## src/rtl/mdu_pkg.sv

```systemverilog
// Shared types and helpers for the multicycle multiply/divide unit.
// Latency: n/a (types only).
// Backpressure: n/a (types only).
//
// Contents:
//   mdu_op_t    - operation encoding as presented on the op port
//   mdu_state_t - controller states
//   is_signed   - true for the two's-complement operations
//   isDivide    - true for the divide operations
package mdu_pkg;

  typedef enum logic [1:0] {
    MULT  = 2'b00,
    MULTU = 2'b01,
    DIV   = 2'b10,
    DIVU  = 2'b11
  } mdu_op_t;

  typedef enum logic [2:0] {
    IDLE,
    LOAD,
    RUN,
    FIX,
    DONE
  } mdu_state_t;

  function automatic logic is_signed(input mdu_op_t opSel);
    return (opSel == MULT) || (opSel == DIV);
  endfunction

  function automatic logic isDivide(input mdu_op_t opSel);
    return (opSel == DIV) || (opSel == DIVU);
  endfunction

endpackage

```

## src/rtl/mdu_magnitude.sv

```systemverilog
// Conditional two's-complement negate; gives |x| for operands and re-applies result signs.
// Latency: purely combinational, zero cycles.
// Backpressure: none, no handshake.
//
// Ports:
//   value  - input word, W bits
//   negate - when high the output is -value (mod 2^W), otherwise value
//   result - output word, W bits
module mdu_magnitude #(
  parameter int W = 32
) (
  input  logic [W-1:0] value,
  input  logic         negate,
  output logic [W-1:0] result
);

  assign result = negate ? (~value + W'(1)) : value;

endmodule

```

## src/rtl/mult_div_unit.sv

```systemverilog
// Multicycle signed/unsigned multiply and divide producing HI/LO results.
// Latency: WIDTH+3 cycles from the accepted start edge to done; 2 cycles for divide-by-zero.
// Backpressure: start is only sampled in IDLE or DONE; requests while busy are dropped.
//
// Ports:
//   clock, reset        - rising-edge clock, asynchronous active-low reset
//   start, op, a, b     - request and operands, captured together on an accepted start
//   busy                - high while the operation is in LOAD, RUN or FIX
//   done                - one-cycle completion pulse
//   hi, lo              - product high/low halves, or remainder/quotient; held between ops
//   div_zero            - divide with zero divisor seen; cleared by the next accepted start
module mult_div_unit
  import mdu_pkg::*;
#(
  parameter int WIDTH = 32
) (
  input  logic             clock,
  input  logic             reset,
  input  logic             start,
  input  logic [1:0]       op,
  input  logic [WIDTH-1:0] a,
  input  logic [WIDTH-1:0] b,
  output logic             busy,
  output logic             done,
  output logic [WIDTH-1:0] hi,
  output logic [WIDTH-1:0] lo,
  output logic             div_zero
);

  // Iteration counter needs to reach WIDTH-1; never narrower than 5 bits.
  localparam int CntW = ($clog2(WIDTH + 1) > 5) ? $clog2(WIDTH + 1) : 5;

  mdu_state_t         state;
  mdu_op_t            opReg;
  logic [WIDTH-1:0]   aRaw;
  logic [WIDTH-1:0]   bRaw;
  logic [WIDTH-1:0]   operand;      // multiplicand for multiply, divisor for divide
  logic               signA;
  logic               signB;
  logic [2*WIDTH-1:0] acc;          // multiply: {partial, multiplier}; divide: {rem, quo}
  logic [CntW-1:0]    cnt;

  logic               negA;
  logic               negB;
  logic [WIDTH-1:0]   absA;
  logic [WIDTH-1:0]   absB;
  logic [2*WIDTH-1:0] prodFixed;
  logic [WIDTH-1:0]   quoFixed;
  logic [WIDTH-1:0]   remFixed;

  assign negA = is_signed(opReg) & aRaw[WIDTH-1];
  assign negB = is_signed(opReg) & bRaw[WIDTH-1];

  mdu_magnitude #(.W(WIDTH)) uAbsA (
    .value (aRaw),
    .negate(negA),
    .result(absA)
  );

  mdu_magnitude #(.W(WIDTH)) uAbsB (
    .value (bRaw),
    .negate(negB),
    .result(absB)
  );

  mdu_magnitude #(.W(2*WIDTH)) uProdFix (
    .value (acc),
    .negate(signA ^ signB),
    .result(prodFixed)
  );

  mdu_magnitude #(.W(WIDTH)) uQuoFix (
    .value (acc[WIDTH-1:0]),
    .negate(signA ^ signB),
    .result(quoFixed)
  );

  // The remainder follows the dividend's sign.
  mdu_magnitude #(.W(WIDTH)) uRemFix (
    .value (acc[2*WIDTH-1:WIDTH]),
    .negate(signA),
    .result(remFixed)
  );

  // One iteration of the shift-add multiply or restoring divide.
  logic [WIDTH:0]     mulSum;
  logic [WIDTH:0]     remShift;
  logic               remFits;
  logic [WIDTH-1:0]   remSub;
  logic [2*WIDTH-1:0] accStep;

  always_comb begin
    // Carry out of the upper half is kept and becomes the new MSB after the shift.
    mulSum   = {1'b0, acc[2*WIDTH-1:WIDTH]} + {1'b0, (acc[0] ? operand : {WIDTH{1'b0}})};
    // Remainder after shifting {rem, quo} left by one.
    remShift = acc[2*WIDTH-1:WIDTH-1];
    remFits  = (remShift >= {1'b0, operand});
    // A fitting trial difference is always below the divisor, so WIDTH bits suffice.
    remSub   = WIDTH'(remShift - {1'b0, operand});
    if (isDivide(opReg)) begin
      accStep = remFits ? {remSub, acc[WIDTH-2:0], 1'b1} : {acc[2*WIDTH-2:0], 1'b0};
    end else begin
      accStep = {mulSum, acc[WIDTH-1:1]};
    end
  end

  always_ff @(posedge clock or negedge reset) begin
    if (!reset) begin
      state    <= IDLE;
      opReg    <= MULT;
      aRaw     <= '0;
      bRaw     <= '0;
      operand  <= '0;
      signA    <= 1'b0;
      signB    <= 1'b0;
      acc      <= '0;
      cnt      <= '0;
      busy     <= 1'b0;
      done     <= 1'b0;
      hi       <= '0;
      lo       <= '0;
      div_zero <= 1'b0;
    end else begin
      done <= 1'b0;
      case (state)
        IDLE, DONE: begin
          if (start) begin
            opReg    <= mdu_op_t'(op);
            aRaw     <= a;
            bRaw     <= b;
            div_zero <= 1'b0;
            busy     <= 1'b1;
            state    <= LOAD;
          end else begin
            state <= IDLE;
          end
        end

        LOAD: begin
          signA <= negA;
          signB <= negB;
          cnt   <= '0;
          if (isDivide(opReg) && (bRaw == '0)) begin
            hi       <= aRaw;
            lo       <= '1;
            div_zero <= 1'b1;
            done     <= 1'b1;
            busy     <= 1'b0;
            state    <= DONE;
          end else if (isDivide(opReg)) begin
            acc     <= {{WIDTH{1'b0}}, absA};
            operand <= absB;
            state   <= RUN;
          end else begin
            acc     <= {{WIDTH{1'b0}}, absB};
            operand <= absA;
            state   <= RUN;
          end
        end

        RUN: begin
          acc <= accStep;
          cnt <= cnt + CntW'(1);
          if (cnt == CntW'(WIDTH - 1)) begin
            state <= FIX;
          end
        end

        FIX: begin
          if (isDivide(opReg)) begin
            hi <= remFixed;
            lo <= quoFixed;
          end else begin
            hi <= prodFixed[2*WIDTH-1:WIDTH];
            lo <= prodFixed[WIDTH-1:0];
          end
          done  <= 1'b1;
          busy  <= 1'b0;
          state <= DONE;
        end

        default: begin
          busy  <= 1'b0;
          state <= IDLE;
        end
      endcase
    end
  end

endmodule
```

## config.mk

```make
export PLATFORM = asap7
export DESIGN_NAME = mult_div_unit
export DESIGN_NICKNAME = d
export VERILOG_FILES = /design/src/rtl/mdu_pkg.sv /design/src/rtl/mdu_magnitude.sv /design/src/rtl/mult_div_unit.sv
export SDC_FILE = /design/constraint.sdc
export NUM_CORES = 1
export LEC_CHECK = 0
export ABC_AREA = 1
export BUFFER_PORTS_ARGS = -buffer_cell BUFx2_ASAP7_75t_R
export CAP_MARGIN = 20
export CORE_AREA = 1 1 25.7 25.9
export CORNER = TC
export DETAILED_ROUTE_END_ITERATION = 10
export DIE_AREA = 0 0 26.7 26.9
export PLACE_DENSITY = 0.78
export SLEW_MARGIN = 20
export SYNTH_ARGS = -nofsm -noshare
export SYNTH_HDL_FRONTEND = slang
export SYNTH_SLANG_ARGS = --single-unit
```

## constraint.sdc

```tcl
# times in ps, capacitances in fF
create_clock -name clock -period 570 [get_ports clock]
set_input_delay 114 -clock clock [delete_from_list [all_inputs] [get_ports clock]]
set_output_delay 114 -clock clock [all_outputs]
set_load 1 [all_outputs]
```

---- Word level (Yosys, flattened, before mapping) ----
Index checks and enable logic that the tools add are counted.
cells by class
  add/sub/neg operators ................... 8
  multiply operators ...................... 0
  divide/modulo/power cells ............... 0
  order comparisons ....................... 1
  equal/unequal tests ..................... 11
  shifts and indexed selects .............. 0
  muxes and demuxes ....................... 31
  bitwise operators ....................... 10
  reduce and logical (&&, ||, !) cells .... 16
operators by type and width
  cell                                                  count
  2-to-1 mux 32 bit                                     11
  2-to-1 mux 64 bit                                     4
  adder 32 x 1 -> 32 bit (second input constant)        4
  NOT 32 bit                                            4
  case mux 32 bit (2 select lines)                      2
  case mux 64 bit (2 select lines)                      1
  adder 64 x 1 -> 64 bit (second input constant)        1
  NOT 64 bit                                            1
  adder 32 x 32 -> 33 bit                               1
  greater-or-equal comparator 33 x 32 -> 1 bit          1
  logical NOT 32 bit                                    1
  subtractor 32 bit                                     1
  case mux 3 bit (4 select lines)                       1
  case mux 6 bit (2 select lines)                       1
  != test 2 bit (second input constant)                 4
  AND reduction 2 bit                                   4
  adder 6 x 1 -> 6 bit (second input constant)          1
  equality test 3 x 2 -> 1 bit (second input constant)  2
  equality test 6 x 5 -> 1 bit (second input constant)  1
  2-to-1 mux 1 bit                                      6
  2-to-1 mux 3 bit                                      2
  AND reduction 3 bit                                   2
  nonzero test 2 bit                                    3
  equality test 2 bit (second input constant)           2
  12 further kinds                                      16
storage, ports and cells
  flip-flop bits (word level) ............. 240
  bits in latches ......................... 0
  bits in writable memories ............... 0
  memory bits (read-only) ................. 0
  word-level logic and storage cells ...... 91
  memories kept ........................... 0

---- Longest topological paths before layout ----
Gate-level depths: netlist of the first run.
  word-level depth ........................ 7
  mapped depth ............................ 16
  gate-level depth less buffers ........... 14

---- Modules after synthesis ----
From an unflattened synthesis of the first run, not the netlist that was laid out.
second synthesis, totals
  cell total of the unflattened synthesis .. 3873
  area total of the unflattened synthesis .. 435.082 um^2
modules (own cells, without submodules)
  module                      instances  cells each  area each (um^2)  seq. area each (um^2)
  mult_div_unit               1          2607        303.658           90.979
  mdu_magnitude at uAbsA ...  4          213         22.205            0.000
  mdu_magnitude at uProdFix   1          414         42.603            0.000

---- Worst setup path after synthesis of the first run ----
No wires, ideal clock.
  path kind ............................... register -> register
  from .................................... register acc[0]
  to ...................................... register acc[57]
  arrival ................................. 375.5 ps
  setup slack ............................. 166.2 ps
  stages on the path, launching flop included .. 16
  path buffers ............................ 2
  cell sequence ........................... DFFASRHQNx1 > BUFx6f > BUFx2 > NOR2x1 > INVx1 > FAx1 > NAND3x1 > AOI21x1 > AOI21x1 > OAI21x1 > NAND2x1 > NAND2x1 > NAND2x1 > AOI21x1 > AOI21x1 > OAI21x1
between the ends
  word-level cells in the longest chain between the ends .. 4
ends and longest elaborated chain
  item                              line                  RTL
  start, declared                   mult_div_unit.sv:40   logic [2*WIDTH-1:0] acc;
  start signal, assigned            mult_div_unit.sv:151  acc <= {{WIDTH{1'b0}}, absA};
  start signal, assigned            mult_div_unit.sv:155  acc <= {{WIDTH{1'b0}}, absB};
  start signal, assigned            mult_div_unit.sv:162  acc <= accStep;
  2-to-1 mux 32 bit                 mult_div_unit.sv:94   mulSum = {1'b0, acc[2*WIDTH-1:WIDTH]} + {1'b0, (acc[0] ? operand : {WIDTH{1'b0}})};
  adder 32 x 32 -> 33 bit           mult_div_unit.sv:94
  2-to-1 mux 64 bit                 mult_div_unit.sv:100  if (isDivide(opReg)) begin
  case mux 64 bit (2 select lines)  mult_div_unit.sv:125  case (state)
No other way between the ends.
A chain may end at the register's enable or synchronous reset.

---- Worst setup path in the final report of the first run ----
  from .................................... register acc[46]
  to ...................................... register acc[60]
between the ends
  word-level cells in the longest chain between the ends .. 4
  elaborated cells on any way between the ends .. 6
  those cells by class .................... 2 x add/sub; 1 x order compare; 3 x mux
ends and longest elaborated chain
  item                                                                                      line                                      RTL
  subtractor 32 bit / greater-or-equal comparator 33 x 32 -> 1 bit (equally long branches)  mult_div_unit.sv:99, mult_div_unit.sv:97
  2-to-1 mux 64 bit                                                                         mult_div_unit.sv:101                      accStep = remFits ? {remSub, acc[WIDTH-2:0], 1'b1} : {acc[2*WIDTH-2:0], 1'b0};
  2-to-1 mux 64 bit (*)                                                                     mult_div_unit.sv:100
  case mux 64 bit (2 select lines) (*)                                                      mult_div_unit.sv:125
Every way passes the cells marked *; elsewhere a longest branch is shown, timed or not.

==> summary.md, run 1 <==
| Metric | Value |
|---|---|
| Critical R2R Capture | acc[60]$_DFFE_PN0P_ |
| Num CTS Buffers | 15 |
| Final core utilization | 63.34% |
| CTS max path bufs | 3 |
| Fmax | 2018 MHz |
| Post-CTS sizing | 0 |
| Worst Skew | 8.985 ps |
| CTS tree | done |
| Die X | 26.70 um |
| Clock Sinks | 240 |
| Reg-to-Reg Start | acc[46]$_DFFE_PN0P_ |
| Seq/Total Area, Yosys | 25.23% |
| Die area | 718.2 um^2 |
| Ys Warns | 1 |
| Critical Path Slowest Stage Cell | DFFASRHQNx1 |
| Seq. cell area | 90.98 um^2 |
| DR vias | 28565 |
| Share of layout cells above drive strength 1 | 19.83% |
| First drt pass iteration count | 4 |
| Initial Utilization | 59.59% |
| Worst EP arrival | 558 ps |
| Worst vdd ir | 0.006027 V |
| Synthesized area | 360.5 um^2 |
| Grt ovf | 0 |
| First-pass GRT wire length | 14.25 mm |
| CP Capture Type | flip-flop |
| P&R area growth vs syn | 6.288% |
| H-tree lvl count | 1 |
| Worst-case hold slack | 20.21 ps |
| Slew HR | 23.10% |
| Max cap viols | 0 |
| Commonest non-fill, non-tap cell in the layout | NOR2x1 |
| IO Count | 136 |
| Die Y | 26.90 um |
| Routed Antenna Nets | 0 |
| Cell mode on critical path | OAI21x1 |
| Tmin final | 495.5 ps |
| Worst Path Required | 633 ps |
| Static leakage | 271.5 nW |
| Ys async rst share | 100.0% |
| Detailed Place HPWL | 7.827 mm |
| Fin nets | 3427 |
| Final Hold Fails | 0 |
| Max incr delay on CP | 102 ps |
| CP Max Fanout | 30 |
| R2R Setup Slk | 75 ps |
| Root buf cell | BUFx8 |
| Clock latency on the worst-skew pair | 87 ps |
| WS Path Type | flip-flop to flip-flop |
| Area occupied by multi-input gates | 236.3 um^2 |
| Critical path launch point type | flip-flop |
| WL/cell | 2.717 um |
| Vias in the first global route | 25082 |
| Synthesized instance count | 3086 |
| Area of the core | 605.0 um^2 |
| Setup violations, final | 0 |
| Most frequent cells in the layout | 406 x NOR2x1, 377 x INVx1, 344 x NAND2x1, 310 x OAI21x1, 305 x AO21x1 |
| Post-route DRC violation count | 0 |
| GRT Total Usage | 15.81% |
| Final wirelength | 9.636 mm |
| Largest net degree at the start of global routing | 134 |
| Vias/cell | 8.056 |
| Post-Place Cells | 3515 |
| Routability-driven placement congestion ratio | 0.6813 |
| Total power | 5.755 mW |
| RSZ-0062 raised after global routing | no |
| Reg clk slew, reported paths | 19 ps |
| # hold bufs at CTS | 0 |
| CP cell instances | XOR2x1, NOR2x1, NAND2x2, INVx1, AOI21x1, OAI21x1, OAI21x1, NAND2x2, BUFx6f, OAI21x1, AOI21x1, OAI21x1, NAND2x1 |
| Avg Inst Size Synth | 0.1168 um^2 |
| Fillers | 3236 |
| Worst Setup SP | acc[46]$_DFFE_PN0P_ |
| Synth unique cells | 43 |
| Power Dens Cells | 15020 nW/um^2 |
| 1st-iter DRT viols | 645 |
| Hold Crit Class | input pin to async pin |
| Final period util | 86.93% |
| FP Rows | 91 |
| Synth Flop Type | DFFASRHQNx1 |
| Number of post-CTS setup repair buffers | 0 |
| R2R depth | 13 |
| Yosys reg bits | 240 |
| Status | finished, final reports clean |
| Worst Tran Pin Value | 246.1 ps |
| Max Slew Vio Count | 0 |
| Port bufs | 135 |
| Diodes inserted | 0 |
| Non-filler instance count after layout | 3546 |
| Setup_tns | 0 ps |
-- how the worst max path moves through the flow --
stage,depth (start not counted),slack (ps),to
floorplan,15,166,acc[57]$_DFFE_PN0P_
global placement,13,94,operand[28]$_DFFE_PN0P_
detailed placement,13,90,operand[28]$_DFFE_PN0P_
CTS,13,88,operand[28]$_DFFE_PN0P_
global route,15,64,acc[60]$_DFFE_PN0P_
finish,13,75,acc[60]$_DFFE_PN0P_
-- worst max-delay path, delay by kind of cell, from the launching register on --
family | cells | cell delay [ps]
AO/OA/AOI/OAI | 6 | 126
XOR/XNOR | 1 | 49
buffers and inverters | 2 | 60
flip-flops | 1 | 102
AND/OR/NAND/NOR | 4 | 111
-- per-stage QoR --
stage | instance area [um^2] | worst slack, ps
6_report | 383.2 | 74.50
5_1_grt | 383.2 | 64.11
4_1_cts | 381.2 | 87.77
3_5_place_dp | 375.8 | 89.76
3_3_place_gp | 375.8 | 93.83
2_1_floorplan | 371.0 | 166.2
-- cell families after synthesis --
| family | share of synthesized area, % |
|---|---|
| AND/OR/NAND/NOR | 28.80 |
| other | 0.01213 |
| AO/OA/AOI/OAI | 29.99 |
| flip-flops | 25.23 |
| adder cells (fa/ha/maj) | 0.2224 |
| buffers and inverters | 9.224 |
| XOR/XNOR | 6.515 |
-- report_power, final --
| group | switching (mW) | internal [mW] | total [mW] | leakage (nW) |
|---|---|---|---|---|
| sequential | 0.355 | 0.794 | 1.15 | 41.2 |
| clock | 0.188 | 0.177 | 0.365 | 8.04 |
| combinational | 2.53 | 1.71 | 4.24 | 222 |
-- sequential cells by signal, summed over array words and instances (netlist names) --
| name | cells |
|---|---|
| acc | 64 |
| aRaw | 32 |
| bRaw | 32 |
| hi | 32 |
| lo | 32 |
| operand | 32 |
| cnt | 6 |
| state | 3 |
| opReg | 2 |
| busy | 1 |
| div_zero | 1 |
| done | 1 |
| signA | 1 |
| signB | 1 |
-- Yosys cell counts, types with 23 or more instances --
cell type	count	area, um^2
INVx2	25	1.458
AO21x1	305	26.68
BUFx2	102	7.436
AND2x2	148	12.95
NAND3x1	45	7.217
DFFASRHQNx1	240	90.98
INVx1	379	16.58
NAND2x1	344	30.09
OAI21x1	310	36.16
AOI22x1	24	3.499
BUFx3	32	2.799
XOR2x2	118	18.92
XNOR2x2	23	3.689
NOR2x1	406	35.52
OR3x1	38	3.324
AND3x1	76	6.648
OA21x2	89	9.083
AOI21x1	216	25.19
-- area by class of cell --
cell class | count | share of cell area [%]
tap | 182 | 1.385
timing repair buffer | 183 | 4.261
inverter | 409 | 4.824
clock buffer | 16 | 1.187
clock inverter | 9 | 0.2093
multi-input combinational | 2267 | 61.65
sequential | 240 | 23.74
tie | 240 | 2.739
-- metal layers --
metal  track usage, %  vias to the layer above  routed length [um]
M1                  -                    10274                   -
M2              36.50                    15611                3123
M3              32.74                     2394                4835
M4              3.028                      280                1222
M5              4.805                        4                 450
M6                  0                        2                   0
M7            0.06167                        -                   4
No activity file was read; power rests on OpenSTA's default activity.
==> run 2, diff against run 1 <==
--- a/config.mk
+++ b/config.mk
@@ -8,10 +8,10 @@
 export ABC_AREA = 1
 export BUFFER_PORTS_ARGS = -buffer_cell BUFx2_ASAP7_75t_R
 export CAP_MARGIN = 20
-export CORE_AREA = 1 1 25.7 25.9
+export CORE_AREA = 1.2 1.2 25.9 26.1
 export CORNER = TC
 export DETAILED_ROUTE_END_ITERATION = 10
-export DIE_AREA = 0 0 26.7 26.9
+export DIE_AREA = 0 0 27.1 27.3
 export PLACE_DENSITY = 0.78
 export SLEW_MARGIN = 20
 export SYNTH_ARGS = -nofsm -noshare
==> run 2 against run 1 <==
  * Die area increased by 3.0%
  * Non-clock buffer count decreased by 2
  * Sequential cell count unchanged
  * Critical endpoint is now acc[55]$_DFFE_PN0P_
  * Critical path type unchanged
==> summary.md, run 2 (synthesis gave the netlist of run 1 again) <==
| Metric | Value |
|---|---|
| Status | finished, final reports clean |
| Switching share of power | 53.45% (about the same) |
| Final Hold Fails | 0 (unchanged) |
| Worst EP arrival | 601 ps (+43 ps) |
| H-tree lvl count | 1 (unchanged) |
| Total power | 5.752 mW (about the same) |
| P_sw | 3.074 mW (-0.14%) |
| Tmin final | 526.6 ps (+31.07 ps) |
| Setup violations, final | 0 (unchanged) |
| M2 wire length | 3.098 mm (-0.80%) |
| Final wirelength | 9.656 mm (+0.21%) |
| Diodes inserted | 0 (unchanged) |
| Worst vdd ir | 0.006662 V (+11%) |
| GRT Total Usage | 15.39% (-0.42 points) |
| Routability-driven placement congestion ratio | 0.6976 (+2.4%) |
| Initial Utilization | 59.59% (unchanged) |
| Die X | 27.10 um (+1.5%) |
| Clock Sinks | 240 (unchanged) |
| Commonest non-fill, non-tap cell in the layout | NOR2x1 |
| Largest net degree at the start of global routing | 133 (-0.75%) |
| Number of post-CTS setup repair buffers | 0 (unchanged) |
| Max FFs per register | 64 (unchanged) |
| Area of the core | 605.0 um^2 (unchanged) |
| Most frequent cells in the layout | 406 x NOR2x1, 377 x INVx1, 344 x NAND2x1, 310 x OAI21x1, 305 x AO21x1 |
| WL/cell | 2.725 um (+0.26%) |
| Clock power frac | 6.4% (about the same) |
| Num CTS Buffers | 15 (unchanged) |
| CP Max Fanout | 65 (+120%) |
| Fmax | 1899 MHz (-5.9%) |
| Static leakage | 269.9 nW (-0.59%) |
| Vias/cell | 7.956 (-1.2%) |
| Worst Path Required | 645 ps (+12 ps) |
| FP Rows | 91 (unchanged) |
| P&R area growth vs syn | 6.070% |
| Root buf cell | BUFx8 |
| CTS tree | done |
| DR vias | 28195 (-1.3%) |
| Int Power | 2.677 mW (about the same) |
| Largest Register | acc |
| Clock latency on the worst-skew pair | 87 ps (about the same) |
| # hold bufs at CTS | 0 (unchanged) |
| Sequential share of power | 20.0% (about the same) |
| Setup_tns | 0 ps (unchanged) |
| First drt pass iteration count | 4 (unchanged) |
| Fin nets | 3425 (-0.058%) |
| Critical path launch point type | flip-flop |
| Port bufs | 135 (unchanged) |
| IO Count | 136 (unchanged) |
| Detailed Place HPWL | 7.823 mm (about the same) |
| WS Path Type | flip-flop to flip-flop |
| CTS max path bufs | 3 (unchanged) |
| Worst Skew | 8.509 ps (-0.4765 ps) |
| Post-CTS sizing | 0 (unchanged) |
| DR WL M3 | 4.898 mm (+1.3%) |
| RSZ-0062 raised after global routing | no |
| Reg clk slew, reported paths | 18 ps (about the same) |
| Slew HR | 19.48% (-3.6 points) |
| Power Dens Cells | 15040 nW/um^2 (+0.15%) |
| Share of layout cells above drive strength 1 | 19.78% (-0.048 points) |
| CP Capture Type | flip-flop |
| Logic pwr share | 73.5% (-0.2 points) |
| Die area | 739.8 um^2 (+3.0%) |
| First-pass GRT wire length | 14.34 mm (+0.64%) |
| Die Y | 27.30 um (+1.5%) |
| Grt ovf | 0 (unchanged) |
| Vias in the first global route | 25400 (+1.3%) |
| Routed Antenna Nets | 0 (unchanged) |
| Max cap viols | 0 (unchanged) |
| Final period util | 92.38% (+5.5 points) |
| 1st-iter DRT viols | 665 (+3.1%) |
| Worst Tran Pin Value | 257.6 ps (+11.58 ps) |
| Max Slew Vio Count | 0 (unchanged) |
| Hold Crit Class | input pin to async pin |
| Post-route DRC violation count | 0 (unchanged) |
| M4 Routed Length | 1.232 mm (+0.82%) |
==> run 2: changes by cell type in the layout (fill, tap and decap cells not counted), moves of 2 or more <==
cell and change:
BUFx6f -4, BUFx3 +3, BUFx24 -3, INVx4 -2
==> run 2: layer usage <==
| layer | GRT usage [%] | share of wire, % | vias to the layer above |
|---|---|---|---|
| M4 | 3.199 | 13 | 263 |
| M5 | 4.151 | 4.3 | 6 |
| M3 | 32.98 | 51 | 2252 |
| M7 | 0.08391 | 0.052 | - |
| M6 | 0 | 0.021 | 2 |
| M2 | 34.34 | 32 | 15402 |
| M1 | - | - | 10270 |
==> run 2: cell type report <==
type / count / area (um^2)
flip-flops and latches: 240 / 90.98
clock inverters: 9 / 1.064
tie cells: 240 / 10.50
fillers: 3232 / 222.6
multi-input cells: 2267 / 236.3
inverters: 409 / 18.49
clock buffers: 16 / 4.549
repair buffers: 181 / 15.28
well taps: 182 / 5.307
==> run 2: worst paths after layout <==
| path | endpoint | start | cells past startpoint | slack (ps) |
|---|---|---|---|---|
| min | aRaw[20]$_DFFE_PN0P_ | reset | 1 | 24 |
| min reg2reg | cnt[4]$_DFFE_PN0P_ | cnt[4]$_DFFE_PN0P_ | 1 | 58 |
| max reg2reg | acc[55]$_DFFE_PN0P_ | bRaw[3]$_DFFE_PN0P_ | 14 | 43 |
| max | acc[55]$_DFFE_PN0P_ | bRaw[3]$_DFFE_PN0P_ | 14 | 43 |
| max in group asynchronous | lo[4]$_DFFE_PN0P_ | reset | 2 | 399 |
| min in group clock | bRaw[30]$_DFFE_PN0P_ | b[30] | 2 | 46 |
==> run 2: power groups by stage <==
stage	Combinational [mW]	Clock [mW]	Sequential (mW)
3_3_place_gp	4.12	0	1.14
6_report	4.23	0.370	1.15
5_1_grt	4.37	0.385	1.16
4_1_cts	4.17	0.370	1.14
3_5_place_dp	4.16	0	1.15
2_1_floorplan	3.75	0	0.996
==> run 2: per-stage QoR <==
stage               hold slack, ps  worst slack [ps]  utilization, %  instance area (um^2)  cells
finish                       24.02             43.43           63.21                 382.4   3544
global route                 23.45             38.39           63.21                 382.4   3544
CTS                          25.81             75.06           63.07                 381.6   3540
detailed placement           58.27             81.84           62.14                 375.9   3515
global placement             57.35             94.78           62.14                 375.9   3515
floorplan                    55.42             166.2               -                 371.0   3325
==> run 2: critical path: stages (launching register included) <==
cell and delay (ps):
DFFASRHQNx1 76, NAND2x1 32, NOR2x1 19, AND2x4 27
NAND3x2 15, INVx2 14, NAND2x2 19, NOR2x1 20
NAND2x2 19, NOR2x2 20, AOI21x1 26, NOR2x1 43
BUFx24 46, NAND2x1 47, OAI21x1 21
